===== config.mk =====
export PLATFORM = asap7
export DESIGN_NAME = pipelined_dr_alm
export DESIGN_NICKNAME = d
export VERILOG_FILES = /design/src/rtl/pipelined_dr_alm.sv
export SDC_FILE = /design/constraint.sdc
export NUM_CORES = 1
export LEC_CHECK = 0
export ABC_AREA = 1
export BUFFER_PORTS_ARGS = -buffer_cell BUFx2_ASAP7_75t_R
export CORE_UTILIZATION = 45
export CORNER = BC
export CTS_BUF_LIST = BUFx4_ASAP7_75t_R
export CTS_CLUSTER_DIAMETER = 25
export DETAILED_ROUTE_END_ITERATION = 10
export PLACE_DENSITY = 0.67
export SLEW_MARGIN = 40
export SYNTH_ARGS = -nofsm -noshare
export SYNTH_HDL_FRONTEND = slang
export SYNTH_SLANG_ARGS = --single-unit

===== constraint.sdc =====
# times in ps, capacitances in fF
create_clock -name i_clk -period 1100 [get_ports i_clk]
set_input_delay 55 -clock i_clk [delete_from_list [all_inputs] [get_ports i_clk]]
set_output_delay 55 -clock i_clk [all_outputs]
set_load 0.5 [all_outputs]

===== src/rtl/pipelined_dr_alm.sv =====
// rtl/pipelined_dr_alm.sv - three-stage streaming signed DR-ALM multiplier with per-transaction LSB policy
// Optional result counters are built when DR_ALM_PERF_CNT_EN is defined.
module pipelined_dr_alm #(
  parameter int WIDTH      = 16,
  parameter int KEEP_WIDTH = 5
) (
  input  logic                 i_clk,
  input  logic                 i_rst_n,
  input  logic                 i_valid,
  output logic                 o_ready,
  input  logic [WIDTH-1:0]     i_a,
  input  logic [WIDTH-1:0]     i_b,
  input  logic [1:0]           i_mode,
  output logic                 o_valid,
  input  logic                 i_ready,
  output logic [2*WIDTH-1:0]   o_z,
  output logic [31:0]          o_txn_cnt,
  output logic [31:0]          o_zero_cnt
);

  localparam int W  = WIDTH;
  localparam int T  = KEEP_WIDTH;
  localparam int LW = $clog2(W);
  localparam int KW = $clog2(W) + 1;
  localparam int ZW = 2 * W;

  localparam logic [W-1:0]  REM_MASK = W'((64'd1 << (W - T)) - 64'd1);
  localparam logic [W-1:0]  REM_HALF = W'(64'd1 << (W - T - 1));
  localparam logic [KW-1:0] T_K      = KW'(T);
  localparam logic [LW-1:0] TOP_IDX  = LW'(W - 1);

  function automatic logic [LW-1:0] lead_one(input logic [W-1:0] v);
    lead_one = '0;
    for (int i = 0; i < W; i++) begin
      if (v[i]) lead_one = LW'(i);
    end
  endfunction

  // Kept significand: t-1 fraction bits below the leading one, plus the policy LSB.
  function automatic logic [T-1:0] sig_x(input logic [W-1:0] mag, input logic [LW-1:0] k,
                                         input logic [1:0] mode);
    logic [W-1:0] norm;
    logic         lsb;
    norm = mag << (TOP_IDX - k);
    case (mode)
      2'b01:   lsb = (norm & REM_MASK) > REM_HALF;
      2'b10:   lsb = 1'b0;
      default: lsb = 1'b1;
    endcase
    return {norm[W-2 -: T-1], lsb};
  endfunction

  logic          v1_q, v1_d, v2_q, v2_d, v3_q, v3_d;
  logic          sign1_q, sign1_d, zero1_q, zero1_d;
  logic [W-1:0]  abs_a1_q, abs_a1_d, abs_b1_q, abs_b1_d;
  logic [LW-1:0] ka1_q, ka1_d, kb1_q, kb1_d;
  logic [1:0]    mode1_q, mode1_d;
  logic          sign2_q, sign2_d, zero2_q, zero2_d;
  logic [T-1:0]  sum2_q, sum2_d;
  logic [KW-1:0] k2_q, k2_d;
  logic [ZW-1:0] z3_q, z3_d;

  logic          ld1, ld2, ld3, en1, en2, en3;
  logic [W-1:0]  abs_a, abs_b;
  logic [T:0]    sum_x;
  logic [ZW-1:0] mant, mag;

  // A slot accepts when it is empty or its occupant moves on this cycle.
  assign ld3     = !v3_q | i_ready;
  assign ld2     = !v2_q | ld3;
  assign ld1     = !v1_q | ld2;
  assign en1     = i_valid & ld1;
  assign en2     = v1_q & ld2;
  assign en3     = v2_q & ld3;
  assign o_ready = ld1;
  assign o_valid = v3_q;
  assign o_z     = z3_q;

  assign abs_a = i_a[W-1] ? (~i_a + 1'b1) : i_a;
  assign abs_b = i_b[W-1] ? (~i_b + 1'b1) : i_b;
  assign sum_x = {1'b0, sig_x(abs_a1_q, ka1_q, mode1_q)} +
                 {1'b0, sig_x(abs_b1_q, kb1_q, mode1_q)} + (T+1)'(1);
  assign mant  = ZW'({1'b1, sum2_q});
  assign mag   = (k2_q >= T_K) ? (mant << (k2_q - T_K)) : (mant >> (T_K - k2_q));

  always_comb begin
    v1_d     = ld1 ? i_valid : v1_q;
    v2_d     = ld2 ? v1_q : v2_q;
    v3_d     = ld3 ? v2_q : v3_q;
    sign1_d  = sign1_q;
    zero1_d  = zero1_q;
    abs_a1_d = abs_a1_q;
    abs_b1_d = abs_b1_q;
    ka1_d    = ka1_q;
    kb1_d    = kb1_q;
    mode1_d  = mode1_q;
    sign2_d  = sign2_q;
    zero2_d  = zero2_q;
    sum2_d   = sum2_q;
    k2_d     = k2_q;
    z3_d     = z3_q;
    if (en1) begin
      sign1_d  = i_a[W-1] ^ i_b[W-1];
      zero1_d  = (i_a == '0) | (i_b == '0);
      abs_a1_d = abs_a;
      abs_b1_d = abs_b;
      ka1_d    = lead_one(abs_a);
      kb1_d    = lead_one(abs_b);
      mode1_d  = i_mode;
    end
    if (en2) begin
      sign2_d = sign1_q;
      zero2_d = zero1_q;
      sum2_d  = sum_x[T-1:0];
      k2_d    = KW'(ka1_q) + KW'(kb1_q) + KW'(sum_x[T]);
    end
    if (en3) begin
      z3_d = zero2_q ? '0 : (sign2_q ? -mag : mag);
    end
  end

  always_ff @(posedge i_clk or negedge i_rst_n) begin
    if (!i_rst_n) begin
      v1_q     <= 1'b0;
      v2_q     <= 1'b0;
      v3_q     <= 1'b0;
      sign1_q  <= 1'b0;
      zero1_q  <= 1'b0;
      abs_a1_q <= '0;
      abs_b1_q <= '0;
      ka1_q    <= '0;
      kb1_q    <= '0;
      mode1_q  <= '0;
      sign2_q  <= 1'b0;
      zero2_q  <= 1'b0;
      sum2_q   <= '0;
      k2_q     <= '0;
      z3_q     <= '0;
    end else begin
      v1_q     <= v1_d;
      v2_q     <= v2_d;
      v3_q     <= v3_d;
      sign1_q  <= sign1_d;
      zero1_q  <= zero1_d;
      abs_a1_q <= abs_a1_d;
      abs_b1_q <= abs_b1_d;
      ka1_q    <= ka1_d;
      kb1_q    <= kb1_d;
      mode1_q  <= mode1_d;
      sign2_q  <= sign2_d;
      zero2_q  <= zero2_d;
      sum2_q   <= sum2_d;
      k2_q     <= k2_d;
      z3_q     <= z3_d;
    end
  end

`ifdef DR_ALM_PERF_CNT_EN
  logic        zero3_q, zero3_d;
  logic [31:0] txn_q, txn_d, zc_q, zc_d;

  always_comb begin
    zero3_d = en3 ? zero2_q : zero3_q;
    txn_d   = txn_q;
    zc_d    = zc_q;
    if (v3_q & i_ready) begin
      txn_d = txn_q + 32'd1;
      if (zero3_q) zc_d = zc_q + 32'd1;
    end
  end

  always_ff @(posedge i_clk or negedge i_rst_n) begin
    if (!i_rst_n) begin
      zero3_q <= 1'b0;
      txn_q   <= '0;
      zc_q    <= '0;
    end else begin
      zero3_q <= zero3_d;
      txn_q   <= txn_d;
      zc_q    <= zc_d;
    end
  end

  assign o_txn_cnt  = txn_q;
  assign o_zero_cnt = zc_q;
`else
  assign o_txn_cnt  = '0;
  assign o_zero_cnt = '0;
`endif

endmodule


===== asap7_excerpts/config.mk =====
# From asap7/config.mk (excerpt)
# The design's config.mk overrides what is set with ?=.
export DONT_USE_CELLS          = *x1p*_ASAP7* *xp*_ASAP7*
export DONT_USE_CELLS          += SDF* ICG*
export PLACE_DENSITY ?= 0.60
export MIN_ROUTING_LAYER       ?= M2
export MIN_CLK_ROUTING_LAYER   ?= M4
export MAX_ROUTING_LAYER       ?= M7

===== asap7_excerpts/tech.lef =====
# From asap7/lef/asap7_tech_1x_201209.lef (excerpt)
LAYER M1
  TYPE ROUTING ;
  DIRECTION VERTICAL ;
  PITCH 0.036 ;
  WIDTH 0.018 ;
END M1
LAYER M2
  TYPE ROUTING ;
  DIRECTION HORIZONTAL ;
  WIDTH 0.018 ;
  PITCH 0.045 0.036 ;
END M2
LAYER M3
  TYPE ROUTING ;
  DIRECTION VERTICAL ;
  PITCH 0.036 ;
  WIDTH 0.018 ;
END M3
LAYER M4
  TYPE ROUTING ;
  DIRECTION HORIZONTAL ;
  PITCH 0.048 ;
  WIDTH 0.024 ;
END M4
LAYER M5
  TYPE ROUTING ;
  DIRECTION VERTICAL ;
  PITCH 0.048 ;
  WIDTH 0.024 ;
END M5
LAYER M6
  TYPE ROUTING ;
  DIRECTION HORIZONTAL ;
  PITCH 0.064 ;
  WIDTH 0.032 ;
END M6
LAYER M7
  TYPE ROUTING ;
  DIRECTION VERTICAL ;
  PITCH 0.064 ;
  WIDTH 0.032 ;
  TYPE ROUTING ;
  DIRECTION VERTICAL ;
END M7
# From asap7/lef/asap7sc7p5t_28_R_1x_220121a.lef (excerpt)
SITE asap7sc7p5t
  CLASS CORE ;
  SIZE 0.054 BY 0.270 ;
END asap7sc7p5t

===== asap7_excerpts/setRC.tcl =====
# From asap7/setRC.tcl (excerpt)
# Resistance in kohm and capacitance in fF, per um of wire. Final timing uses extracted values instead.
set_layer_rc -layer M2 -resistance 4.62311E-02 -capacitance 1.84542E-01
set_layer_rc -layer M3 -resistance 3.63251E-02 -capacitance 1.53955E-01
set_layer_rc -layer M4 -resistance 2.03083E-02 -capacitance 1.89434E-01
set_layer_rc -layer M5 -resistance 1.93005E-02 -capacitance 1.71593E-01
set_layer_rc -layer M6 -resistance 1.18619E-02 -capacitance 1.76146E-01
set_layer_rc -layer M7 -resistance 1.25311E-02 -capacitance 1.47030E-01
set_wire_rc -signal -resistance 3.23151E-02 -capacitance 1.73323E-01
set_wire_rc -clock -resistance 5.13971E-02 -capacitance 1.44549E-01

===== asap7_excerpts/cells.lib =====
/* Excerpt of the cell library that the flow read, with its values unchanged. It holds, for a
   selection of cell families, the type with the most instances after synthesis of the first run.
   Some cells of the worst setup path after synthesis of the first run are included. Some of that
   path's arcs have their delay table, with only the index points near the path's slews and loads.
   Of an arc's conditions, only those that set its delay on the path are kept. Units and nominal
   conditions, the same in each file, are given once. Other cells, attributes and tables are
   omitted. */
/* asap7/lib/NLDM/asap7sc7p5t_AO_RVT_FF_nldm_211120.lib.gz */
library (asap7sc7p5t_AO_RVT_FF_nldm_211120) {
  delay_model : table_lookup;
  capacitive_load_unit (1,ff);
  leakage_power_unit : "1pW";
  time_unit : "1ps";
  voltage_unit : "1V";
  nom_temperature : 0;
  nom_voltage : 0.77;
  operating_conditions (PVT_0P77V_0C) {
    process : 1;
    temperature : 0;
    voltage : 0.77;
  }
  cell (AO21x1_ASAP7_75t_R) {
    area : 0.08748;
    leakage_power () {
      value : 82.0151;
    }
    pin (Y) {
      direction : output;
      function : "(A1 * A2) + (B)";
    }
    pin (A1) {
      direction : input;
      capacitance : 0.620008;
    }
    pin (A2) {
      direction : input;
      capacitance : 0.634173;
    }
    pin (B) {
      direction : input;
      capacitance : 0.634463;
    }
  }
}
/* asap7/lib/NLDM/asap7sc7p5t_INVBUF_RVT_FF_nldm_220122.lib.gz */
library (asap7sc7p5t_INVBUF_RVT_FF_nldm_211120) {
  lu_table_template (delay_template_7x7_x1) {
    variable_1 : input_net_transition;
    variable_2 : total_output_net_capacitance;
  }
  cell (BUFx2_ASAP7_75t_R) {
    area : 0.0729;
    leakage_power () {
      value : 86.9786;
    }
    pin (Y) {
      direction : output;
      function : "A";
      timing () {
        related_pin : "A";
        timing_sense : positive_unate;
        timing_type : combinational;
        cell_rise (delay_template_7x7_x1) {
          index_1 ("5, 10, 20, 40, 80");
          index_2 ("2.88, 5.76, 11.52");
          values ( \
            "15.1458, 19.2469, 27.0069", \
            "16.6819, 20.7855, 28.5441", \
            "19.4002, 23.4934, 31.2509", \
            "23.184, 27.2907, 35.1222", \
            "28.1015, 32.3042, 40.0777" \
          );
        }
      }
    }
    pin (A) {
      direction : input;
      capacitance : 0.577042;
    }
  }
  cell (INVx1_ASAP7_75t_R) {
    area : 0.04374;
    leakage_power () {
      value : 32.6162;
    }
    pin (Y) {
      direction : output;
      function : "!A";
      timing () {
        related_pin : "A";
        timing_sense : negative_unate;
        timing_type : combinational;
        cell_rise (delay_template_7x7_x1) {
          index_1 ("20, 40, 80");
          index_2 ("2.88, 5.76, 11.52");
          values ( \
            "16.0743, 23.6779, 38.7117", \
            "21.4407, 30.6086, 45.8807", \
            "28.861, 41.2033, 59.6935" \
          );
        }
      }
    }
    pin (A) {
      direction : input;
      capacitance : 0.683716;
    }
  }
}
/* asap7/lib/NLDM/asap7sc7p5t_SIMPLE_RVT_FF_nldm_211120.lib.gz */
library (asap7sc7p5t_SIMPLE_RVT_FF_nldm_250407) {
  lu_table_template (delay_template_7x7) {
    variable_1 : input_net_transition;
    variable_2 : total_output_net_capacitance;
  }
  cell (FAx1_ASAP7_75t_R) {
    area : 0.20412;
    pin (CON) {
      direction : output;
      function : "(!A * !B) + (!A * !CI) + (!B * !CI)";
      timing () {
        related_pin : "CI";
        timing_sense : negative_unate;
        timing_type : combinational;
        when : "(!A * B)";
        cell_rise (delay_template_7x7) {
          index_1 ("40, 80");
          index_2 ("1.44, 2.88");
          values ( \
            "27.7676, 35.8551", \
            "36.0523, 46.5197" \
          );
        }
      }
    }
    pin (SN) {
      direction : output;
      function : "(A * B * !CI) + (A * !B * CI) + (!A * B * CI) + (!A * !B * !CI)";
    }
    pin (A) {
      direction : input;
      capacitance : 2.04328;
    }
    pin (B) {
      direction : input;
      capacitance : 2.24198;
    }
    pin (CI) {
      direction : input;
      capacitance : 1.65129;
    }
  }
  cell (NAND2x1_ASAP7_75t_R) {
    area : 0.08748;
    cell_leakage_power : 73.0228;
    leakage_power () {
      value : 73.0228;
    }
    pin (Y) {
      direction : output;
      function : "(!A) + (!B)";
      timing () {
        related_pin : "A";
        timing_sense : negative_unate;
        timing_type : combinational;
        cell_fall (delay_template_7x7) {
          index_1 ("10, 20, 40, 80");
          index_2 ("0.72, 1.44, 2.88, 5.76");
          values ( \
            "6.52672, 8.19198, 11.166, 17.006", \
            "7.63134, 9.55224, 12.9468, 19.0134", \
            "8.94421, 11.3913, 15.4823, 22.4075", \
            "9.953, 13.2663, 18.6856, 27.2252" \
          );
        }
      }
    }
    pin (A) {
      direction : input;
      capacitance : 1.07898;
    }
    pin (B) {
      direction : input;
      capacitance : 1.08055;
    }
  }
  cell (NOR2x1_ASAP7_75t_R) {
    area : 0.08748;
    cell_leakage_power : 45.8729;
    leakage_power () {
      value : 45.8729;
    }
    pin (Y) {
      direction : output;
      function : "(!A * !B)";
      timing () {
        related_pin : "B";
        timing_sense : negative_unate;
        timing_type : combinational;
        cell_rise (delay_template_7x7) {
          index_1 ("5, 10");
          index_2 ("0.72, 1.44, 2.88, 5.76");
          values ( \
            "5.97304, 7.93538, 11.7201, 19.1487", \
            "7.35075, 9.4301, 13.2457, 20.7021" \
          );
        }
      }
    }
    pin (A) {
      direction : input;
      capacitance : 1.08944;
    }
    pin (B) {
      direction : input;
      capacitance : 1.10419;
    }
  }
}

## Word level (Yosys, flattened, before mapping)

Cells that the tools add are included.

- Register bits: 91
- Bits in latches: 0
- Bits in writable memories: 0
- Bits in read-only memories: 0
- Input port bits: 38
- Output and inout port bits: 98
- Logic and storage cells: 87
- Memories: 0

- Add/subtract/negate cells: 11
- Multipliers: 0
- Divide/modulo/power cells: 0
- Magnitude comparators: 3
- Equality and inequality tests: 2
- Shifts and indexed selects: 4
- Muxes and demuxes: 37
- Bitwise gates (word level): 10
- Reduce and logical (&&, ||, !) cells: 5

Operator list:

| cell | number |
|---|---|
| two-way mux 4 bit | 28 |
| two-way mux 32 bit | 3 |
| adder 16 x 1 -> 16 bit, second input constant | 2 |
| logical NOT 16 bit | 2 |
| two-way mux 16 bit | 2 |
| negation 32 bit | 1 |
| inverter 16 bit | 2 |
| left shift 16 x 4 -> 15 bit | 2 |
| left shift 6 x 5 -> 32 bit | 1 |
| right shift 6 x 5 -> 32 bit | 1 |
| > comparator 11 bit, second input constant | 2 |
| subtractor 4 bit, first input constant | 2 |
| adder 5 x 5 -> 6 bit | 1 |
| adder 6 x 1 -> 6 bit, second input constant | 1 |
| adder 4 x 4 -> 5 bit | 1 |
| adder 5 x 1 -> 5 bit | 1 |
| >= comparator 5 x 3 -> 1 bit, second input constant | 1 |
| subtractor 3 x 5 -> 5 bit, first input constant | 1 |
| subtractor 5 x 3 -> 5 bit, second input constant | 1 |
| bitwise OR 1 bit | 4 |
| case mux 1 bit (2 select lines) | 2 |
| AND 1 bit | 3 |
| logical NOT 1 bit | 3 |
| equality test 2 x 1 -> 1 bit, second input constant | 1 |
| other kinds (3) | 4 |

## Longest topological paths before layout

Gate-level depths: netlist of the first run.

- Depth after elaboration: 18
- Mapped depth: 20
- Mapped depth without buffers: 19

## Least setup slack after synthesis of the first run

OpenSTA, ideal clock, no wires.

- Kind: register to register
- Start: register ka1_q[1]
- End: register k2_q[4]
- Library setup time: 15.6 ps
- Arrival time: 360.2 ps
- Data required time: 1,084.4 ps
- Slack: 724.2 ps
- Stages on the path, launching flop included: 17
- Path buffers: 2
- Period minus slack after synthesis: 375.8 ps
- Cells stage by stage: DFFASRHQNx1 > INVx1 > BUFx2 > NOR2x1 > AO21x1 > NAND2x1 > AO32x1 > BUFx2 > XNOR2x2 > NOR2x1 > NAND2x1 > OAI21x1 > FAx1 > FAx1 > NAND2x1 > OA211x2 > OAI22x1

- Word-level cells in the longest chain between the ends: 7
- Elaborated cells on any way between the ends: 8
- Classes of those cells: add/sub (5); order compare (1); shift (1); mux (1)

Ends and longest elaborated chain:

| element | line | RTL |
|---|---|---|
| start: declaration | 56 | `logic [LW-1:0] ka1_q, ka1_d, kb1_q, kb1_d;` |
| start signal: assignment | 147 | `ka1_q <= ka1_d;` |
| subtractor 4 bit | 44 | `norm = mag << (TOP_IDX - k);` |
| left shift 16 x 4 -> 15 bit | 44 |  |
| > comparator 11 bit | 46 | `2'b01: lsb = (norm & REM_MASK) > REM_HALF;` |
| case mux 1 bit (2 select lines) | 45 | `case (mode)` |
| adder 5 x 5 -> 6 bit | 81 | `assign sum_x = {1'b0, sig_x(abs_a1_q, ka1_q, mode1_q)} +` |
| adder 6 x 1 -> 6 bit | 82 | `{1'b0, sig_x(abs_b1_q, kb1_q, mode1_q)} + (T+1)'(1);` |
| adder 5 x 1 -> 5 bit (*) | 115 | `k2_d = KW'(ka1_q) + KW'(kb1_q) + KW'(sum_x[T]);` |
| end signal: assignment | 153 | `k2_q <= k2_d;` |
| end: declaration | 60 | `logic [KW-1:0] k2_q, k2_d;` |

Every way passes the cells marked *; elsewhere a longest branch is shown, timed or not.
A chain may end at the register's enable or synchronous reset.

## Final worst setup path of the first run

- Start: register ka1_q[0]
- End: register k2_q[4]

The elaborated chain is that of the path after synthesis.

## Cells and area after synthesis of the first run, for the excerpt's cell types

Cells by type:

| library cell | number | area of all instances (um2) |
|---|---|---|
| NOR2x1 | 168 | 14.697 |
| INVx1 | 155 | 6.780 |
| AO21x1 | 129 | 11.285 |
| NAND2x1 | 116 | 10.148 |
| BUFx2 | 101 | 7.363 |
| FAx1 | 4 | 0.816 |
| other types (39) | 493 | 83.485 |
| total | 1,166 | 134.573 |

## Slew, load and delay along the worst setup path after synthesis of the first run

OpenSTA, ideal clock, no wires.

- Kind: register to register
- Launch clock arrival: 0.0 ps

Arc by arc:

| library cell | arc | transitions | slew at the input (ps) | load capacitance (fF) | cell delay (ps) | arrival at the output (ps) |
|---|---|---|---|---|---|---|
| DFFASRHQNx1 | CLK -> QN | rise -> fall | 0.0 | 6.21 | 56.1 | 56.1 |
| INVx1 | A -> Y | fall -> rise | 42.5 | 5.17 | 29.4 | 85.4 |
| BUFx2 | A -> Y | rise -> rise | 38.9 | 9.16 | 31.7 | 117.1 |
| NOR2x1 | A -> Y | rise -> fall | 30.5 | 0.63 | 12.1 | 129.2 |
| AO21x1 | B -> Y | fall -> fall | 12.7 | 2.18 | 20.8 | 150.0 |
| NAND2x1 | B -> Y | fall -> rise | 14.4 | 0.52 | 8.1 | 158.1 |
| AO32x1 | A3 -> Y | rise -> rise | 12.5 | 0.58 | 17.6 | 175.8 |
| BUFx2 | A -> Y | rise -> rise | 9.2 | 4.16 | 18.3 | 194.0 |
| XNOR2x2 | B -> Y | rise -> fall | 15.4 | 1.10 | 26.2 | 220.2 |
| NOR2x1 | B -> Y | fall -> rise | 8.7 | 2.17 | 11.0 | 231.2 |
| NAND2x1 | A -> Y | rise -> fall | 16.3 | 1.22 | 8.5 | 239.7 |
| OAI21x1 | A1 -> Y | fall -> rise | 11.2 | 1.65 | 11.9 | 251.6 |
| FAx1 | CI -> CON | rise -> fall | 16.2 | 3.82 | 27.2 | 278.8 |
| FAx1 | CI -> CON | fall -> rise | 46.4 | 2.13 | 33.2 | 312.0 |
| NAND2x1 | A -> Y | rise -> fall | 46.7 | 1.48 | 11.8 | 323.8 |
| OA211x2 | B -> Y | fall -> fall | 14.6 | 1.20 | 28.1 | 351.9 |
| OAI22x1 | A1 -> Y | fall -> rise | 10.6 | 0.62 | 8.3 | 360.2 |

- Arrival time: 360.2 ps
- Data required time: 1,084.4 ps
- Slack: 724.2 ps

==> results.json, run 1 <==
{
  "status": "completed",
  "synth_compound_area_share_pct": 25.8,
  "power_mw": 1.11,
  "synthSimpleGateAreaFrac_pct": 28.9,
  "synth_seq_area_share_pct": 25.1,
  "ys_top_cells_by_area": "DFFASRHQNx1 25%, NOR2x1 11%, AO21x1 8.4%, NAND2x1 7.5%, OAI21x1 6.1%",
  "setup_violations": 0,
  "route.detailed.drc": 0,
  "cp_top_family": "compound AO/OA/AOI/OAI gates",
  "grt_max_degree": 65,
  "path_clk_slew_ps": 20,
  "synthTopCellsByCount": "168 x NOR2x1, 155 x INVx1, 129 x AO21x1",
  "ioPinCount": 136,
  "fill_cells": 1667,
  "arrival_ps": 518,
  "initial_core_util_pct": 45.9,
  "viasPerCell": 6.49,
  "fmax_ghz": 2.10,
  "globalRoutem4Util_pct": 1.96,
  "cp.depth": 17,
  "cts-hold-fix-buffers": 0,
  "crit_buf_inv": 3,
  "grt.overflow.total": 0,
  "antennaDiodeCount": 0,
  "synth_xor_xnor_area_share_pct": 7.46,
  "worst_path_max_delay_cell": "DFFASRHQNx1",
  "row_count": 63,
  "ant_nets": 0,
  "dr_total_vias": 9208,
  "grt_pass1_wl_mm": 3.95,
  "gp_congestion": 0.586,
  "synthArstFlopShare_pct": 100,
  "cts_buffers": 9,
  "place_ws_ps": 630,
  "setup_tns_ps": 0,
  "synth_seq_cells": 89,
  "path_cells": "INVx1 > AO21x1 > AND2x2 > AO21x1 > INVx1 > OA21x2 > AO21x1 > INVx1 > XOR2x2 > NOR2x1 > NAND2x1 > OAI21x1 > FAx1 > FAx1 > NAND2x1 > OA211x2 > OAI22x1",
  "finalNonFillerCells": 1419,
  "finalHoldViolations": 0,
  "drt_wl_total_mm": 2.42,
  "cts_buffer_depth": 2,
  "crit_fanout": 20,
  "avgSynthCellArea_um2": 0.115,
  "wl_per_cell_um": 1.70,
  "clock-sinks": 89,
  "critical_path.max_stage_delay_ps": 93,
  "p_per_area_nw_per_um2": 7800,
  "clk_latency_ps": 50,
  "synth_top_area_share_pct": 25.1,
  "skew_ps": 4.14,
  "drive_above_1_share_pct": 19.5,
  "synth_cell_types": 45,
  "max_cap_violations": 0,
  "crit_path_end_kind": "register",
  "reg2reg_to": "k2_q[4]$_DFFE_PN0P_",
  "cts_setup_buffers": 0,
  "r2r_setup_slack_ps": 625,
  "rsz0062_at_grt": "no",
  "yosysMostFrequentCell": "NOR2x1",
  "synthCells": 1166,
  "synthAdderAreaFrac_pct": 0.704,
  "worstPathRequired_ps": 1143,
  "worst_pin_slew_ps": 175,
  "die_x_um": 19.3,
  "detailedPlacementHpwl_mm": 1.99,
  "drt_first_pass_iters": 4,
  "fp.dieArea_um2": 372,
  "r2r_cells": 17,
  "worstHoldPathType": "input port to register",
  "period_share_pct": 43.2,
  "placed_cells": 1404,
  "ctsResizeCount": 0,
  "grt_pass1_vias": 8370,
  "drtIter0Drc": 183,
  "ys_warn_count": 1,
  "hold_slack_ps": 10.6,
  "leakage_nw": 74.4,
  "synth_comb_area_leader": "simple AND/OR/NAND/NOR gates",
  "fin_nets": 1331,
  "crit_end": "k2_q[4]$_DFFE_PN0P_",
  "synth_top_area_cell": "DFFASRHQNx1",
  "drv_slew": 0,
  "setup_ws_ps": 625,
  "syn_area_um2": 135,
  "synth_ff_type": "DFFASRHQNx1",
  "grtUsageTotal_pct": 8.10,
  "startpoint": "ka1_q[0]$_DFFE_PN0P_",
  "top_usage_layer": "M2",
  "grt.m3_usage_pct": 17.2,
  "syn2layout_area_growth_pct": 6.09,
  "die_y_um": 19.3,
  "numPortBuffers": 71,
  "timing.rr.start": "ka1_q[0]$_DFFE_PN0P_",
  "relSlewSlack_pct": 45.5,
  "cts_root_buf": "BUFx4",
  "worstSetupPathType": "register to register",
  "fin_crit_ps": 475,
  "cts_tree": "done",
  "critPathLaunchType": "register",
  "core_um2": 293,
  "vdd_drop_max_mv": 2.43,
  "use_m2_pct": 18.1,
  "cts_max_level": 3
}
==> report_power, final <==
part	switching, mW	total [mW]	internal [mW]
combinational	0.522	0.852	0.330
clock	0.0425	0.0667	0.0243
sequential	0.0461	0.195	0.149
total	0.610	1.11	0.503
==> sequential cells by signal, indices dropped and copies added (netlist names) <==
register,count
abs_a1_q,15
abs_b1_q,15
k2_q,5
ka1_q,4
kb1_q,4
mode1_q,2
o_valid,1
o_z,32
sign1_q,1
sign2_q,1
sum2_q,5
v1_q,1
v2_q,1
zero1_q,1
zero2_q,1
==> routing by layer <==
metal  wire length [µm]  vias to the layer above
M1                    -                     3740
M2                  944                     5014
M3                 1240                      361
M4                  151                       93
M5                   85                        0
M6                    0                        0
M7                    0                        -
==> placed cells by master, fill, tap and decap left out, drive strengths merged <==
master / netlist / routed
NOR2: 178 / 178
INV: 164 / 169
AO21: 130 / 130
NAND2: 128 / 128
DFFASRHQN: 89 / 89
TIEHI: 1 / 89
BUF: 111 / 82
OAI21: 70 / 70
TIELO: 1 / 64
AOI21: 63 / 63
AND2: 48 / 48
XOR2: 48 / 48
AND3: 19 / 19
OAI22: 19 / 19
OA21: 16 / 16
XNOR2: 14 / 14
NAND3: 11 / 11
AO22: 10 / 10
NOR3: 6 / 6
OA211: 5 / 5
OR4: 5 / 5
AOI22: 4 / 4
OR2: 4 / 4
OR5: 4 / 4
FA: 4 / 4
OR3: 3 / 3
AND5: 2 / 2
AND4: 2 / 2
AO32: 2 / 2
AOI211: 2 / 2
AOI221: 1 / 1
AO221: 1 / 1
MAJ: 1 / 1
==> worst register-to-register path, stage by stage, from the launching register on <==
cell	delay, ps
DFFASRHQNx1	93
INVx1	68
AO21x1	37
AND2x2	17
AO21x1	18
INVx1	7
OA21x2	15
AO21x1	16
INVx1	14
XOR2x2	28
NOR2x1	12
NAND2x1	13
OAI21x1	10
FAx1	33
FAx1	35
NAND2x1	22
OA211x2	23
OAI22x1	9
==> how the worst min path moves through the flow <==
stage / depth (start not counted) / start / to / slack, ps
finish: 2 / i_ready / o_valid$_DFFE_PN0P_ / 11
CTS: 2 / i_ready / o_valid$_DFFE_PN0P_ / 8
global placement: 1 / zero2_q$_DFFE_PN0P_ / zero2_q$_DFFE_PN0P_ / 38
global route: 2 / i_ready / o_valid$_DFFE_PN0P_ / 6
floorplan: 1 / zero2_q$_DFFE_PN0P_ / zero2_q$_DFFE_PN0P_ / 37
detailed placement: 1 / zero2_q$_DFFE_PN0P_ / zero2_q$_DFFE_PN0P_ / 38
==> cell type report <==
class / count / area, µm² / area share, %
clock buffer: 10 / 1.02 / 0.715
clock inverter: 5 / 0.394 / 0.276
inverter: 164 / 7.32 / 5.13
multi-input combinational: 800 / 84.7 / 59.3
sequential: 89 / 33.7 / 23.6
tap: 126 / 3.67 / 2.57
tie: 153 / 6.69 / 4.69
timing repair buffer: 72 / 5.26 / 3.69
==> cell families after synthesis <==
group / after synthesis
and+or+nand+nor: 410
AOI/OAI and AO/OA: 323
buffers and inverters: 275
DFF: 89
xor gates and xnor gates: 62
adders and majority gates: 5
other: 2
==> through the flow <==
step / utilization [%] / instance area [µm²]
floorplan: - / 141
global placement: 48.2 / 141
detailed placement: 48.2 / 141
CTS: 48.7 / 143
global route: 48.7 / 143
finish: 48.7 / 143
(Power assumes the default switching activity.)
==> run 2, diff against run 1 <==
ABC_AREA = 0   (was 1)
PLACE_DENSITY = 0.7   (was 0.67)
clock period = 410 ps   (was 1100 ps; I/O delays follow)
==> run 2 against run 1 <==
  * Design area grew 3.6%
  * Critical path depth shrank 1
  * Sequential power grew 110%
  * Sequential share of layout area shrank 0.81 points
  * Utilization grew 0.48 points
  * Worst setup slack lost 620 ps
  * Flip-flop and latch count is the same
  * Clock power grew to 2.9 times the previous value
  * Clock skew shrank 0.47 ps
  * Area after synthesis grew 1.9%
  * First-iteration DRC count grew 5.5%
  * Largest cell class unchanged
==> results.json, run 2 <==
{
  "cp_top_family": "compound AO/OA/AOI/OAI gates",
  "fp.dieArea_um2": 379,
  "critical_path.max_stage_delay_ps": 48,
  "detailedPlacementHpwl_mm": 2.08,
  "row_count": 64,
  "die_x_um": 19.5,
  "drtIter0Drc": 193,
  "worst_path_max_delay_cell": "DFFASRHQNx1",
  "gp_congestion": 0.563,
  "viasPerCell": 7.11,
  "largest_reg_flops": 32,
  "fill_cells": 1627,
  "holdPathStages": 4,
  "layout_common_cells": "127 x INVx1, 110 x AO21x1, 89 x DFFASRHQNx1, 89 x TIEHIx1, 86 x NAND2x1",
  "drive_above_1_share_pct": 31.7,
  "placed_cells": 1393,
  "layout_commonest_cell": "INVx1",
  "grt_pass1_wl_mm": 4.23,
  "worstSetupPathType": "register to register",
  "wl_per_cell_um": 1.83,
  "worstPathRequired_ps": 447,
  "grt_pass1_vias": 9039,
  "relSlewSlack_pct": 65.2,
  "cts_buffer_depth": 2,
  "power_mw": 2.05,
  "ys_warn_count": 1,
  "antennaDiodeCount": 0,
  "cts_tree": "done",
  "initial_core_util_pct": 45.6,
  "grt_max_degree": 65,
  "seq_area_um2": 33.7,
  "drt_first_pass_iters": 4,
  "period_share_pct": 99.3,
  "worstHoldPathType": "input port to register",
  "clk_latency_ps": 51,
  "fin_nets": 1331,
  "path_clk_slew_ps": 23,
  "clock-sinks": 89,
  "core_um2": 300,
  "synth_top_area_cell": "DFFASRHQNx1",
  "worst_pin_slew_ps": 111,
  "path_cells": "BUFx6f > NAND2x2 > OA211x2 > AO21x1 > OR4x1 > AO222x2 > AND3x1 > OA222x2 > OA31x2 > OA31x2 > FAx1 > FAx1 > XOR2x2 > XNOR2x2 > AND2x2 > AO21x1",
  "grtUsageTotal_pct": 8.23,
  "setup_tns_ps": 0,
  "synthArstFlopShare_pct": 100,
  "crit_fanout": 21,
  "synth_seq_cells": 89,
  "numPortBuffers": 71,
  "critPathLaunchType": "register",
  "drv_slew": 0,
  "avgSynthCellArea_um2": 0.119,
  "arrival_ps": 445,
  "fmax_ghz": 2.46,
  "synth_cell_types": 49,
  "dr_total_vias": 10106,
  "p_per_area_nw_per_um2": 13800,
  "cts_max_level": 3,
  "cp.depth": 16,
  "ys_top_cells_by_area": "DFFASRHQNx1 25%, AO21x1 7.0%, BUFx2 6.9%, OA21x2 5.6%, NAND2x1 5.6%",
  "synth_top_area_share_pct": 24.6,
  "max_cap_violations": 0,
  "yosysMostFrequentCell": "BUFx2",
  "grt.overflow.total": 0,
  "finalNonFillerCells": 1422,
  "skew_ps": 3.67,
  "multi_input_area_um2": 86.7,
  "crit_path_end_kind": "register",
  "synth_seq_area_share_pct": 24.6,
  "syn2layout_area_growth_pct": 7.81,
  "synth_ff_type": "DFFASRHQNx1",
  "ioPinCount": 136,
  "crit_buf_inv": 1,
  "fin_crit_ps": 407,
  "status": "completed",
  "cts_buffers": 9,
  "drt_wl_total_mm": 2.60,
  "rsz0062_at_grt": "yes",
  "route.detailed.drc": 0,
  "vdd_drop_max_mv": 4.47,
  "leakage_nw": 82.3,
  "syn_area_um2": 137,
  "setup_violations": 0,
  "ant_nets": 0,
  "synthTopCellsByCount": "130 x BUFx2, 128 x INVx1, 110 x AO21x1",
  "die_y_um": 19.5,
  "finalHoldViolations": 0,
  "synthCells": 1157,
  "cts_root_buf": "BUFx4",
  "r2r_cells": 16
}
run 2: changes by cell type in the layout (fill, tap and decap cells not counted), moves of 20 or more:
cell     delta
AND4x1     +23
AO32x1     +20
AOI21x1    -42
BUFx3      +28
INVx1      -28
NAND2x1    -30
NOR2x1    -125
OA211x2    +36
OA21x2     +59
OAI21x1    -49
OR3x1      +52
XNOR2x2    +27
XOR2x2     -34
run 2: worst reg2reg max path, delay by kind of cell (launching register included):
family | cells | stage delay [ps]
AO/OA/AOI/OAI | 7 | 153
AND/OR/NAND/NOR | 4 | 67
adder cells (fa/ha/maj) | 2 | 54
flip-flops | 1 | 48
buffers and inverters | 1 | 23
XOR/XNOR | 2 | 50
run 2: final cells by class:
cell class | instances | area share [%]
Clock inverter | 7 | 0.710
Sequential cell | 89 | 22.8
Clock buffer | 9 | 0.621
Tap cell | 128 | 2.52
Inverter | 130 | 3.88
Multi-Input combinational cell | 793 | 58.6
Timing Repair Buffer | 113 | 6.29
Tie cell | 153 | 4.53
run 2: what timing repair did:
| action | 4_1_cts | 5_1_grt |
|---|---|---|
| endpoints found under the setup margin | 0 | 1 |
| setup buffers | 0 | 1 |
| resized for setup | 0 | 2 |
| endpoints found under the hold margin | 17 | 31 |
| hold buffers | 8 | 2 |
run 2: kinds of logic after synthesis:
family                   synth area share [%]
AO/OA/AOI/OAI                            31.0
XOR/XNOR                                 5.74
adder cells (fa/ha/maj)                 0.978
buffers and inverters                    12.2
flip-flops                               24.6
other                                  0.0638
AND/OR/NAND/NOR                          25.5
run 2: through the flow:
step | area (µm²) | utilization, % | hold slack [ps] | worst slack, ps
3_5_place_dp | 144 | 48.0 | 39.0 | 5.90
2_1_floorplan | 144 | - | 3.60 | -6.81
6_report | 148 | 49.2 | 2.54 | 2.79
5_1_grt | 148 | 49.2 | 0.456 | -5.56
4_1_cts | 147 | 48.9 | 0.500 | 1.27
3_3_place_gp | 144 | 48.0 | 38.6 | 8.23
run 2: layer usage:
layer,GRT usage (%),routed length (µm),vias to the layer above
M2,18.7,987,5464
M3,17.7,1370,471
M6,0,0,0
M7,0,0,-
M5,1.68,60,2
M4,1.62,181,93
M1,-,-,4076
run 2: where the power goes:
part	switching [mW]	total [mW]	internal (mW)
registers	0.0525	0.415	0.362
clock network	0.129	0.194	0.0651
logic	0.783	1.44	0.655
run 2: final timing paths:
path                       slack, ps                  from                       to
max                                3  kb1_q[1]$_DFFE_PN0P_      k2_q[2]$_DFFE_PN0P_
min                                3                i_b[1]  abs_b1_q[1]$_DFFE_PN0P_
max reg2reg                        3  kb1_q[1]$_DFFE_PN0P_      k2_q[2]$_DFFE_PN0P_
min reg2reg                       39   o_z[15]$_DFFE_PN0P_      o_z[15]$_DFFE_PN0P_
max in group asynchronous        344               i_rst_n  abs_a1_q[4]$_DFFE_PN0P_
min in group asynchronous          8               i_rst_n      o_z[10]$_DFFE_PN0P_
